<file path="src/rtl/seq_num_alloc.sv">
// Sequence-number allocator.
// Hands out sequence numbers to dispatching instructions and tracks the
// in-flight window from the oldest number (head) to the next free number
// (tail). Numbers are retired strictly in order by commit notifications.
// A granted squash trims the window back to the squashing instruction,
// which itself stays in flight.
//
// Full and empty are told apart only by the occupancy count. Head and tail
// are equal in both cases, so comparing them would be ambiguous.

module seq_num_alloc #(
    parameter int p_seq_num_bits = 5,
    parameter int p_max_inflight = 2 ** p_seq_num_bits
) (
    input  logic                      clk,
    input  logic                      rst,

    // Dispatch side
    input  logic                      alloc_val,
    output logic                      alloc_rdy,
    output logic [p_seq_num_bits-1:0] alloc_seq_num,

    // Commit notification bus
    input  logic                      commit_val,
    input  logic [p_seq_num_bits-1:0] commit_seq_num,

    // Granted squash from the squash arbiter
    input  logic                      squash_val,
    input  logic [p_seq_num_bits-1:0] squash_seq_num,

    // Window status
    output logic [p_seq_num_bits-1:0] head_seq_num,
    output logic [p_seq_num_bits:0]   inflight_count,
    output logic                      empty,
    output logic                      err
);

    localparam int NB = p_seq_num_bits;

    // Occupancy limit, held at the width of the count register.
    localparam logic [NB:0] MAX_COUNT = (NB + 1)'(p_max_inflight);

    // ------------------------------------------------------------------
    // State registers
    // ------------------------------------------------------------------
    logic [NB-1:0] head_q,  head_d;
    logic [NB-1:0] tail_q,  tail_d;
    logic [NB:0]   count_q, count_d;
    logic          empty_q, empty_d;
    logic          err_q,   err_d;

    // ------------------------------------------------------------------
    // Event decode
    // ------------------------------------------------------------------
    logic          slot_free;
    logic          alloc_fire;
    logic          window_nonempty;
    logic          commit_legal;
    logic          commit_bad;
    logic [NB-1:0] squash_dist;
    logic [NB:0]   squash_dist_ext;
    logic [NB:0]   squash_span;
    logic          squash_legal;
    logic          squash_bad;
    logic [NB:0]   commit_dec;

    // Allocation is gated on the registered count only. A same-cycle commit
    // does not open a slot for a same-cycle allocation. A squash in flight
    // blocks dispatch, because tail is being rewritten this cycle.
    always_comb begin
        slot_free  = (count_q < MAX_COUNT);
        alloc_rdy  = !rst && slot_free && !squash_val;
        alloc_fire = alloc_val && alloc_rdy;
    end

    // Judge commit and squash legality against the pre-cycle window.
    always_comb begin
        window_nonempty = (count_q != '0);

        commit_legal = commit_val && window_nonempty && (commit_seq_num == head_q);
        commit_bad   = commit_val && !commit_legal;

        // Age of the squashing instruction relative to head, modulo the
        // number space. It is inside the window iff that age is below count.
        squash_dist     = squash_seq_num - head_q;
        squash_dist_ext = {1'b0, squash_dist};
        squash_span     = squash_dist_ext + (NB + 1)'(1);
        squash_legal    = squash_val && window_nonempty && (squash_dist_ext < count_q);
        squash_bad      = squash_val && !squash_legal;

        commit_dec = (NB + 1)'(commit_legal);
    end

    // ------------------------------------------------------------------
    // Next-state computation
    // ------------------------------------------------------------------

    // Head advances only on an in-order commit. A squash never moves head,
    // because the squashing instruction itself stays in flight.
    always_comb begin
        head_d = head_q;
        if (commit_legal) begin
            head_d = head_q + NB'(1);
        end
    end

    // A legal squash rewinds tail to just past the squashing instruction.
    // Otherwise tail moves forward on each granted allocation. Both cannot
    // happen together, because alloc_rdy is low whenever squash_val is high.
    always_comb begin
        tail_d = tail_q;
        if (squash_legal) begin
            tail_d = squash_seq_num + NB'(1);
        end else if (alloc_fire) begin
            tail_d = tail_q + NB'(1);
        end
    end

    // Occupancy follows tail. After a squash it is the squashing
    // instruction's age plus one, minus a same-cycle commit. A commit
    // together with an allocation leaves the count unchanged.
    always_comb begin
        count_d = count_q;
        if (squash_legal) begin
            count_d = squash_span - commit_dec;
        end else begin
            count_d = count_q + (NB + 1)'(alloc_fire) - commit_dec;
        end
    end

    // Keep empty as its own flop so the output comes straight from a register.
    always_comb begin
        empty_d = (count_d == '0);
    end

    // A protocol violation latches the error flag until reset. The offending
    // event is simply ignored, so state is never corrupted.
    always_comb begin
        err_d = err_q || commit_bad || squash_bad;
    end

    // ------------------------------------------------------------------
    // Registers
    // ------------------------------------------------------------------

    // Synchronous reset wins over every same-cycle event.
    always_ff @(posedge clk) begin
        if (rst) begin
            head_q  <= '0;
            tail_q  <= '0;
            count_q <= '0;
            empty_q <= 1'b1;
            err_q   <= 1'b0;
        end else begin
            head_q  <= head_d;
            tail_q  <= tail_d;
            count_q <= count_d;
            empty_q <= empty_d;
            err_q   <= err_d;
        end
    end

    // ------------------------------------------------------------------
    // Outputs
    // ------------------------------------------------------------------

    // Every status output comes directly from a register.
    always_comb begin
        alloc_seq_num  = tail_q;
        head_seq_num   = head_q;
        inflight_count = count_q;
        empty          = empty_q;
        err            = err_q;
    end

endmodule

</file>
<file path="config.mk">
export PLATFORM = ihp-sg13g2
export DESIGN_NAME = seq_num_alloc
export DESIGN_NICKNAME = d
export VERILOG_FILES = /design/src/rtl/seq_num_alloc.sv
export SDC_FILE = /design/constraint.sdc
export NUM_CORES = 1
export LEC_CHECK = 0
export ABC_AREA = 1
export BUFFER_PORTS_ARGS = -buffer_cell sg13g2_buf_1
export CAP_MARGIN = 30
export CORE_MARGIN = 20
export CORE_UTILIZATION = 50
export CTS_CLUSTER_SIZE = 8
export DETAILED_ROUTE_END_ITERATION = 12
export PLACE_DENSITY = 0.8
export SLEW_MARGIN = 20
export SYNTH_ARGS = -nofsm -noshare
export SYNTH_HDL_FRONTEND = slang
export SYNTH_SLANG_ARGS = --single-unit
</file>
<file path="constraint.sdc">
create_clock -name clk -period 5.1 [get_ports clk]
set_clock_uncertainty 0.2 [all_clocks]
set_input_delay 1.02 -clock clk [delete_from_list [all_inputs] [get_ports clk]]
set_output_delay 1.02 -clock clk [all_outputs]
set_load 0.05 [all_outputs]
</file>
-- Word-level counts from Yosys, hierarchy flattened
Cells that the tools add are included.
- flip-flop bits (word level): 18
- bits of input ports: 15
- output and inout port bits: 19
- word-level logic and storage cells: 37
- equality and inequality tests: 1
- reductions and logical operators: 18
- muxes and demuxes: 3
- $add $sub $neg: 8
- order comparisons: 2
- operators by type and width (operator ; count):
    $add 5x1->5 const B ; 3
    $sub 6x1->6 ; 2
    $mux 5 ; 2
    $logic_and 1x1->1 ; 9
    $add 5x1->6 const B ; 1
    $add 6x1->6 ; 1
    $logic_not 6->1 ; 1
    $lt 5x6->1 ; 1
    $lt 6x6->1 const B ; 1
    $mux 6 ; 1
    $reduce_bool 6->1 ; 1
    $eq 5x5->1 ; 1
    $sub 5x5->5 ; 1
    $logic_not 1->1 ; 4
    $logic_or 1x1->1 ; 2
    $reduce_bool 2->1 ; 1

-- Logic depth before layout (Yosys ltp)
Gate-level depths: netlist of the first run.
- depth after elaboration: 8
- gate-level depth with buffers: 20
- gate-level depth less buffers: 20

-- Least setup slack after synthesis of the first run
OpenSTA, ideal clock, no wires.
- kind: input to register
- start point: input squash_val
- end point: register empty_q (netlist: empty)
- slack: 2.205 ns
- stages on the path: 13
- required time: 4.779 ns
- library setup time: 0.121 ns
- arrival time: 2.574 ns
- path through: nor3_1 nand2_1 nor2b_2 nor2_1 nor2_1 nand2_1 nand2_1 nor2_1 nor2_1 a22oi_1 nor2b_1 nand3b_1 nand2_1
- word-level cells in the longest chain between the ends: 7
- elaborated cells on any way between the ends: 9
- classes of those cells: 2 x add/sub; 1 x mux; 6 x reduce/logical
- ends and longest elaborated chain (item ; RTL line ; source):
    start, declared ; 28 ; input logic squash_val,
    $logic_not 1->1 ; 72 ; alloc_rdy = !rst && slot_free && !squash_val;
    $logic_and 1x1->1 ; 72 ;
    $logic_and 1x1->1 ; 73 ; alloc_fire = alloc_val && alloc_rdy;
    $add 6x1->6 ; 127 ; count_d = count_q + (NB + 1)'(alloc_fire) - commit_dec;
    $sub 6x1->6 ; 127 ;
    $mux 6 * ; 124 ; if (squash_legal) begin
    $logic_not 6->1 * ; 133 ; empty_d = (count_d == '0);
    end signal, assigned ; 158 ; empty_q <= empty_d;
    end, declared ; 49 ; logic empty_q, empty_d;
Every way passes the cells marked *; elsewhere a longest branch is shown, timed or not.
A chain may end at the register's enable or synchronous reset.

-- Worst setup path in the final report of the first run
- start point: input squash_seq_num[1]
- end point: register empty_q (netlist: empty)
- word-level cells in the longest chain between the ends: 5
- elaborated cells on any way between the ends: 7
- classes of those cells: 3 x add/sub; 1 x order compare; 1 x mux; 2 x reduce/logical
- ends and longest elaborated chain (item ; RTL line ; source):
    start, declared ; 29 ; input logic [p_seq_num_bits-1:0] squash_seq_num,
    $sub 5x5->5 * ; 85 ; squash_dist = squash_seq_num - head_q;
    $add 5x1->6 or $lt 5x6->1 (tied branches) ; 87, 88 ;
    $sub 6x1->6 or $logic_and 1x1->1 (tied branches) ; 125, 88 ;
    $mux 6 * ; 124 ;
    $logic_not 6->1 * ; 133 ;
Marks and branches as above.

==> summary.txt, run 1 <==
Clocking
  – Root buf cell: buf_4
  – Clk slew on worst S/H paths: roughly 0.04 ns
  – Hold buffers post-CTS: 0
  – Resized cells post-CTS: 0
  – Num CTS Buffers: 5
  – Clock sink count: 18
  – Worst skew pair latency: 0.19 ns
  – CTS tree: done
  – Setup bufs post-CTS: 0
  – Buffer levels on the longest clock path: 2
  – H-tree lvl count: 2

Floorplanning
  – Cell Rows: 18
  – Core Area: between 5000 and 6000 um2
  – Die H: 114 um
  – Die area: 13000 um2
  – Die W: 114 um
  – Starting Density: 54.8%
  – I/O pin cnt: 34
  – Well Taps: 0

Route
  – Metal3 Wirelength: 2.39 mm
  – DR iter-0 viols: 70
  – DRC: 0
  – DRT Metal2 WL: 2.76 mm
  – Metal4 routed WL: 95 um
  – Routed wire per std cell: roughly 18 um
  – Routed Antenna Nets: 0
  – Drt via density: 5.09
  – Vias: approximately 1500
  – Top sig layer: Metal4
  – WL final: 5.24 mm
  – TritonRoute pass-1 iters: 4

Timing
  – Worst-Margin Slew: between 0.2 and 0.3 ns
  – Slew Limit Fails: 0
  – Worst hold slack: around 0.12 ns
  – Fin. Hold Viols: 0
  – RSZ-0062 raised after global routing: false
  – Relative slew slack: between 80% and 90%
  – Fmax: 0.342 GHz
  – Pins over their fanout limit: 0
  – TNS Setup: 0 ns
  – Final period util: a little under three fifths
  – Final setup vio count: 0
  – Final min period: 2.93 ns

Power and ir drop
  – Sequential power share: 43.6%
  – Sw Ratio: between 30 and 40%
  – Logic pwr share: 44.0%
  – Switch Pwr: 214 uW
  – Leakage: 0.121 uW
  – Internal power: 354 uW
  – Maximum vdd ir drop: 1.46 mV
  – PwrDens: about 180 nW/um2
  – Share of total power in the clock network: between 10% and 20%

Final layout
  – Share of cells above drive strength 1: about 9.0%
  – ANT cells: 0
  – Nets: between 300 and 400
  – Util after Layout: approximately 64%
  – Layout area overhead: 16.7%

Global routing
  – Largest net degree at the start of global routing: 9
  – First-pass GRT wire length: 8.79 mm
  – Tot GR Track Use: 6.30%
  – Vias in the first global route: 1541
  – Initial antenna violation count: 0
  – GRT overflow: 0

Outcome
  – Status: complete, no violations

Critical path
  – Worst r2r path cells: 20
  – FF-to-FF Start: head_seq_num[1]
  – Setup crit start kind: primary input
  – FF-to-FF End: empty
  – Crit end category: flop
  – Worst Path Required: 4.97 ns
  – Worst Path Arrival: 2.80 ns
  – Flop-to-flop setup slack: 2.82 ns
  – Worst setup path category: in2reg
  – Max FO, Critical Path: 8

Placement
  – Final Wtd Congestion: 0.500
  – Buffers added on ports: 33
  – DP HPWL: between 4 and 5 mm

Hold path
  – Hold crit path type: reg2reg
  – Hold path depth: 2
  – Sink of the worst hold path: err
  – Hold path startpoint: err

Synth
  – Synthesized instance count: 230
  – Syn Std Cell Area: 2750 um2
  – Yosys warnings: 1
  – Synth unique cells: 27
  – Synth Area per Inst: 12.0 um2
  – Sequential-to-total area share from yosys stat: 32.0%
  – #FFs+latches synth: 18

Job
  – Max-Cap Viols: 0
-- cells in the final DEF (no fill, tap or decap) --
cell type and count:
a21oi_1 12, xor2_1 4, tiehi 18, buf_4 5, nor2_2 1, and2_1 4
inv_1 30, nor4_2 2, a21o_1 1, nand3_1 16, nor3_1 8, nand4_1 1
a21oi_2 3, o21ai_1 14, xnor2_1 15, nand2_1 44, inv_2 3, a22oi_1 1
nand3b_1 1, dfrbpq_1 18, nor2b_2 1, nor2b_1 4, inv_4 1, nand2b_1 9
nor2_1 26, buf_1 38, nand2_2 10
-- critical path: stages --
cell and delay [ns]:
buf_1 0.11, inv_2 0.05, nand2_2 0.04, a21oi_2 0.09, nand2_1 0.06, nand3_1 0.16, nand3_1 0.11, nand2_2 0.09
a21oi_2 0.07, nand2_2 0.08, nand2_2 0.05, buf_1 0.16, buf_1 0.20, inv_1 0.10, nor2_1 0.10, nor2_1 0.05
nor3_1 0.11, nand3b_1 0.10, nand2_1 0.04
-- through the flow --
stage / power, uW / area [um2] / instances / setup WS (ns)
global route: 606 / 3220 / 290 / 1.98
global placement: 496 / 3130 / 283 / 2.06
detailed placement: 498 / 3130 / 283 / 2.02
CTS: 570 / 3220 / 290 / 2.19
finish: 568 / 3220 / 290 / 2.17
floorplan: 446 / 2880 / 247 / 2.20
-- state kept, by name, summed over array words and instances (netlist names) --
| signal | cells |
|---|---|
| inflight_count | 6 |
| alloc_seq_num | 5 |
| head_seq_num | 5 |
| empty | 1 |
| err | 1 |
-- power groups by stage --
stage	combinational, uW	clock [uW]	sequential, uW
finish	250	70.6	247
global route	275	80.6	251
CTS	250	72.6	248
detailed placement	248	0	250
global placement	246	0	250
floorplan	156	0	290
-- worst max-delay path by stage --
stage             to              start  cells past startpoint  slack (ns)
2_1_floorplan  empty         squash_val                     13        2.20
3_3_place_gp   empty  squash_seq_num[1]                     20        2.06
3_5_place_dp   empty  squash_seq_num[1]                     19        2.02
4_1_cts        empty  squash_seq_num[1]                     19        2.19
5_1_grt        empty  squash_seq_num[1]                     19        1.98
6_report       empty  squash_seq_num[1]                     19        2.17
-- layer usage --
layer   track usage [%]  vias up
Metal1                -      840
Metal2             15.5      620
Metal3             10.3       17
Metal4                0        0
Metal5                0        -
-- layout make-up --
| cell class | count | area, um2 |
|---|---|---|
| Clock inverter | 2 | 10.9 |
| Inverter | 32 | 185 |
| Sequential cell | 18 | 882 |
| Multi-Input combinational cell | 177 | 1660 |
| Timing Repair Buffer | 38 | 276 |
| Fill cell | 302 | 1810 |
| Clock buffer | 5 | 72.6 |
| Tie cell | 18 | 131 |
-- synth_stat cells --
cell / number / area share (%)
a21oi_1: 12 / 4.0
nor4_2: 2 / 1.6
inv_1: 28 / 5.5
o21ai_1: 14 / 4.6
nand2_2: 10 / 4.0
xor2_1: 4 / 2.1
nand2_1: 44 / 12
buf_1: 1 / 0.26
nand3b_1: 1 / 0.46
nor2b_2: 1 / 0.46
dfrbpq_1: 18 / 32
nand4_1: 1 / 0.40
nor2_1: 26 / 6.9
and2_1: 4 / 1.3
a22oi_1: 1 / 0.39
xnor2_1: 15 / 7.9
inv_4: 1 / 0.40
a21oi_2: 3 / 1.6
nor2b_1: 4 / 1.3
nor3_1: 8 / 2.6
a21o_1: 1 / 0.46
nor2_2: 1 / 0.40
buf_4: 1 / 0.53
nand2b_1: 9 / 3.0
inv_2: 3 / 0.79
nand3_1: 16 / 5.3
tiehi: 1 / 0.26
-- cell families after synthesis --
group | Yosys count | synth area share, %
AND/OR/NAND/NOR | 127 | 39.2
buffers and inverters | 34 | 7.51
AO/OA/AOI/OAI | 31 | 11.0
XOR/XNOR | 19 | 10.0
flip-flops | 18 | 32.0
other | 1 | 0.264
(Power assumes the default switching activity.)
==> inputs of run 2 (changes only) <==
Settings changed: ABC_AREA 1 to 0, PLACE_DENSITY 0.8 to 0.79.
Clock period 5.1 ns to 2.9 ns, I/O delays scaled along.
==> run 2 against run 1 <==
Against the previous run:
- final cell count unchanged
- power shrank 7.6%
- area after synthesis is 13% higher
- critical path type unchanged
- largest cell class unchanged
- highest routed layer unchanged
==> summary.txt, run 2 <==
Timing
  – Fin. Hold Viols: 0
  – Fmax: 0.385 GHz
  – Final min period: 2.60 ns
  – TNS Setup: 0 ns
  – Relative slew slack: between 80% and 90%
  – Pins over their fanout limit: 0
  – Worst-Margin Slew: 0.354 ns
  – Slew Limit Fails: 0
  – Worst hold slack: 0.127 ns
  – Final period util: 89.5%
  – Final setup vio count: 0
  – RSZ-0062 raised after global routing: false

Global routing
  – Largest net degree at the start of global routing: 9
  – Vias in the first global route: 1626
  – Tot GR Track Use: under 10%
  – Initial antenna violation count: 0
  – First-pass GRT wire length: 9.63 mm
  – GRT overflow: 0

Final layout
  – Share of cells above drive strength 1: just under 5%
  – Commonest non-fill, non-tap cells in the layout: buf_1, nand2_1, xnor2_1, dfrbpq_1, tiehi
  – Nets: 305
  – Max reg flops: 6
  – ANT cells: 0
  – Commonest non-fill, non-tap cell in the layout: buf_1
  – Final cell count without fillers: 290
  – Layout area overhead: 13.6%

Floorplanning
  – Cell Rows: 20
  – Well Taps: 0
  – Die area: 14100 um2
  – Core Area: 5910 um2
  – Die H: ~120 um
  – Die W: 119 um
  – Starting Density: 52.4%
  – I/O pin cnt: 34

Placement
  – Placed insts: between 200 and 300
  – DP HPWL: 4.87 mm
  – Final Wtd Congestion: 0.501
  – Buffers added on ports: 33

Route
  – Drt via density: 5.68
  – WL final: 5.95 mm
  – DR iter-0 viols: slightly above 60
  – DRC: 0
  – Vias: 1647
  – Routed wire per std cell: 20.5 um
  – TritonRoute pass-1 iters: 4
  – Routed Antenna Nets: 0

Synth
  – Commonest cells post-synth: nand2_1, dfrbpq_1, xnor2_1
  – Top cell type's share of synthesized area: 28.4%
  – Synth area leader: dfrbpq_1
  – #FFs+latches synth: 18
  – Primary FF master, synth: dfrbpq_1
  – Yosys warnings: 1
  – Synth unique cells: 29
  – Sequential-to-total area share from yosys stat: 28.4%
  – Syn Std Cell Area: 3100 um2
  – Synth Area per Inst: between 10 and 15 um2
  – Dominant cells by area after synthesis: dfrbpq_1, xnor2_1, mux2_1, xor2_1, nand2_1
  – Top-count cell post-synth: nand2_1
  – Synthesized instance count: between 200 and 250

Clocking
  – Buffer levels on the longest clock path: 2
  – Resized cells post-CTS: 0
  – H-tree lvl count: 2
  – Setup bufs post-CTS: 0
  – Num CTS Buffers: 5
  – Worst skew pair latency: approximately 0.19 ns
  – CTS tree: done
  – Root buf cell: buf_4
  – Clk slew on worst S/H paths: around 0.04 ns
  – Clock sink count: 18
  – Hold buffers post-CTS: 0

Critical path
  – Worst setup path category: in2reg
  – Setup crit start kind: primary input
  – Crit end category: flop
  – Worst Path Arrival: about 2.5 ns
  – Max FO, Critical Path: 8
  – Worst Path Required: 2.77 ns
  – Flop-to-flop setup slack: 0.55 ns

Power and ir drop
  – PwrDens: 149 nW/um2
  – Maximum vdd ir drop: 1.07 mV
  – Leakage: about 0.16 uW

Hold path
  – Hold crit path type: reg2reg

Job
  – Max-Cap Viols: 0

Outcome
  – Status: complete, no violations
## run 2: cell count changes after synthesis, sizes merged, moves of 5 or more
cell | before | now
nand2 | 54 | 23
inv | 32 | 14
mux2 | 0 | 12
buf | 2 | 13
xor2 | 4 | 12
a221oi | 0 | 7
nand3 | 16 | 9
nor4 | 2 | 9
or2 | 0 | 6
o21ai | 14 | 9
## run 2: kinds of logic (layout without fill, tap and decap cells)
group | count (synthesis) | after routing | share of synthesized area [%]
other cells | 1 | 18 | 0.234
mux | 12 | 12 | 7.02
xor+xnor | 30 | 30 | 14.0
buf+inv | 27 | 69 | 6.79
compound gates | 35 | 35 | 11.7
flops | 18 | 18 | 28.4
simple gates | 108 | 108 | 31.8
## run 2: where the power goes
| group | switching, uW | internal (uW) |
|---|---|---|
| clock | 63.6 | 65.5 |
| sequential | 1.32 | 336 |
| combinational | 36.9 | 21.0 |
| total | 102 | 423 |
## run 2: worst max-delay path, stage by stage
cell,delay (ns)
buf_1,0.13
nand2b_1,0.22
o21ai_1,0.19
a221oi_1,0.13
or2_1,0.18
a21oi_1,0.13
a22oi_1,0.11
o21ai_1,0.33
buf_2,0.23
mux2_1,0.19
nor2_2,0.04
## run 2: path summary, 6_finish.rpt
path                                         end              start  cells after the start
worst min-delay path                         err                err                      2
worst max register to register  alloc_seq_num[1]    head_seq_num[1]                     10
worst max-delay path            alloc_seq_num[1]  squash_seq_num[0]                     11
worst min register to register               err                err                      2
## run 2: area by class of cell
type                       instances  area (um2)
clock buffer                       5        72.6
clock inverter                     2        10.9
fill                             337        2390
inverter                          14        76.2
multi-input combinational        185        2000
sequential                        18         882
tie                               18         131
timing repair buffer              48         350
## run 2: through the flow
stage	power [uW]	instance area, um2	util (%)	setup WS (ns)
final	525	3520	59.6	0.304
after global routing	543	3520	59.6	0.139
after global placement	399	3440	58.2	0.189
after CTS	527	3520	59.6	0.321
after detailed placement	399	3440	58.2	0.129
after floorplan	385	3220	-	0.386
## run 2: per-layer routing
metal | global-route usage (%) | up-vias | wire, um
Metal5 | 0 | - | 0
Metal1 | - | 911 | -
Metal4 | 0 | 0 | 162
Metal2 | 15.6 | 691 | 3240
Metal3 | 9.18 | 45 | 2550
==> inputs of run 3 (changes only) <==
Settings changed: MAX_ROUTING_LAYER set to Metal4.
==> run 3 against run 2 <==
Against the previous run:
- combinational power is essentially flat
- clock power is essentially flat
- die area is the same
- sequential share of layout area is the same
- routed wire length grew 0.55%
- final cell count is the same
- setup slack lost 0.0020 ns
- non-clock buffer count is the same
- core utilization is the same
- first-iteration DRC count grew 29%
- count of clock-buffer cells in the layout is the same
- largest cell class unchanged
==> summary.txt, run 3 (synthesized netlist as in run 2, its figures left out) <==
Placement
  – Buffers added on ports: 33
  – Area after DPL: roughly 3400 um2
  – Final Wtd Congestion: about 0.62
  – DP HPWL: 4.87 mm
  – Pre-CTS setup slack: roughly 0.13 ns

Timing
  – Fmax: 0.385 GHz
  – TNS Setup: 0 ns
  – Fin. Hold Viols: 0
  – Slew Limit Fails: 0
  – Final min period: 2.60 ns
  – Pins over their fanout limit: 0
  – RSZ-0062 raised after global routing: false
  – Relative slew slack: a little under nine tenths
  – Worst-Margin Slew: 0.351 ns
  – Final worst slack: 0.302 ns
  – Final period util: between 80% and 90%
  – Final setup vio count: 0

Global routing
  – Largest net degree at the start of global routing: 9
  – GRT overflow: 0
  – Vias in the first global route: about 1600
  – First-pass GRT wire length: 9.63 mm
  – Tot GR Track Use: 8.37%
  – Initial antenna violation count: 0

Clocking
  – Setup bufs post-CTS: 0
  – CTS tree: done
  – Clk slew on worst S/H paths: 0.04 ns
  – H-tree lvl count: 2
  – Buffer levels on the longest clock path: 2
  – Num CTS Buffers: 5
  – Worst skew pair latency: around 0.19 ns
  – Root buf cell: buf_4
  – Resized cells post-CTS: 0
  – Clock sink count: 18
  – Hold buffers post-CTS: 0

Floorplanning
  – Die area: between 10000 and 15000 um2
  – I/O pin cnt: 34
  – Starting Density: a little over half
  – Die W: 119 um
  – Cell Rows: 20
  – Core Area: 5910 um2
  – Well Taps: 0
  – Die H: 119 um

Final layout
  – Commonest non-fill, non-tap cell in the layout: buf_1
  – Layout area overhead: 13.6%
  – Commonest non-fill, non-tap cells in the layout: buf_1, nand2_1, xnor2_1, dfrbpq_1, tiehi
  – Max reg flops: 6
  – Finished Cell Area: 3520 um2
  – Util after Layout: 59.6%
  – ANT cells: 0
  – Fillcell total: about 340
  – Nets: 305
  – Share of cells above drive strength 1: 4.83%

Power and ir drop
  – PwrDens: between 100 and 150 nW/um2
  – Leakage: 0.160 uW
  – Maximum vdd ir drop: around 1.1 mV

Route
  – DRC: 0
  – Metal3 Wirelength: 2.56 mm
  – Routed wire per std cell: between 20 and 25 um
  – DR iter-0 viols: 80
  – Vias: 1670
  – Metal4 routed WL: 179 um
  – Routed Antenna Nets: 0
  – WL final: 5.99 mm
  – Drt via density: 5.76
  – TritonRoute pass-1 iters: 4
  – DRT Metal2 WL: 3.24 mm

Critical path
  – Crit end category: flop
  – Setup crit start kind: primary input
  – Top cell by count, worst path: o21ai_1
  – Buf+Inv Stages, Crit Path: 2
  – Worst Path Required: ~2.8 ns
  – Max FO, Critical Path: 8
  – Critical Path Slowest Stage Cell: o21ai_1
  – CP delay by family, top: compound AO/OA/AOI/OAI gates
  – Largest stage delay, worst path: between 0.3 and 0.4 ns
  – Worst setup path category: in2reg
  – CP cell instances: buf_1 > nand2b_1 > o21ai_1 > a221oi_1 > or2_1 > a21oi_1 > a22oi_1 > o21ai_1 > buf_2 > mux2_1 > nor2_2
  – Worst Path Arrival: 2.46 ns

Outcome
  – Status: complete, no violations

Hold path
  – Hold crit path type: reg2reg

Job
  – Max-Cap Viols: 0
[run 3: final cells by class]
type	instances	area [um2]	share of cell area, %
clock buffer	5	72.6	2.06
clock inverter	2	10.9	0.309
inverter	14	76.2	2.16
multi-input combinational	185	2000	56.8
sequential	18	882	25.0
tie	18	131	3.71
timing repair buffer	48	350	9.94
[run 3: layer usage]
| metal | share of wire (%) | GRT usage, % |
|---|---|---|
| Metal4 | 3.0 | 0 |
| Metal5 | 0 | - |
| Metal2 | 54 | 15.6 |
| Metal3 | 43 | 9.20 |
[run 3: power breakdown]
group | switching [uW] | internal [uW] | total [uW]
logic | 37.0 | 21.0 | 58.0
registers | 1.37 | 336 | 338
clock network | 62.1 | 65.5 | 128
[run 3: worst paths after layout]
| check | to | slack [ns] | start | cells after the start |
|---|---|---|---|---|
| max reg2reg | alloc_seq_num[1] | 0.56 | head_seq_num[1] | 10 |
| min reg2reg | err | 0.13 | err | 2 |
| max | alloc_seq_num[1] | 0.30 | squash_seq_num[0] | 11 |
| min | err | 0.13 | err | 2 |
[run 3: through the flow]
step                      hold slack (ns)  power (uW)  instances
final                               0.133         523        290
after global placement              0.138         399        283
after global routing                0.166         543        290
after floorplan                     0.236         385        248
after detailed placement            0.122         399        283
after CTS                           0.134         527        290
[run 3: worst min-delay path: cells and delay by family (launching register included)]
family / cells / cell delay [ns]
and+or+nand+nor: 1 / 0.04
AOI/OAI and AO/OA: 1 / 0.08
DFF: 1 / 0.18
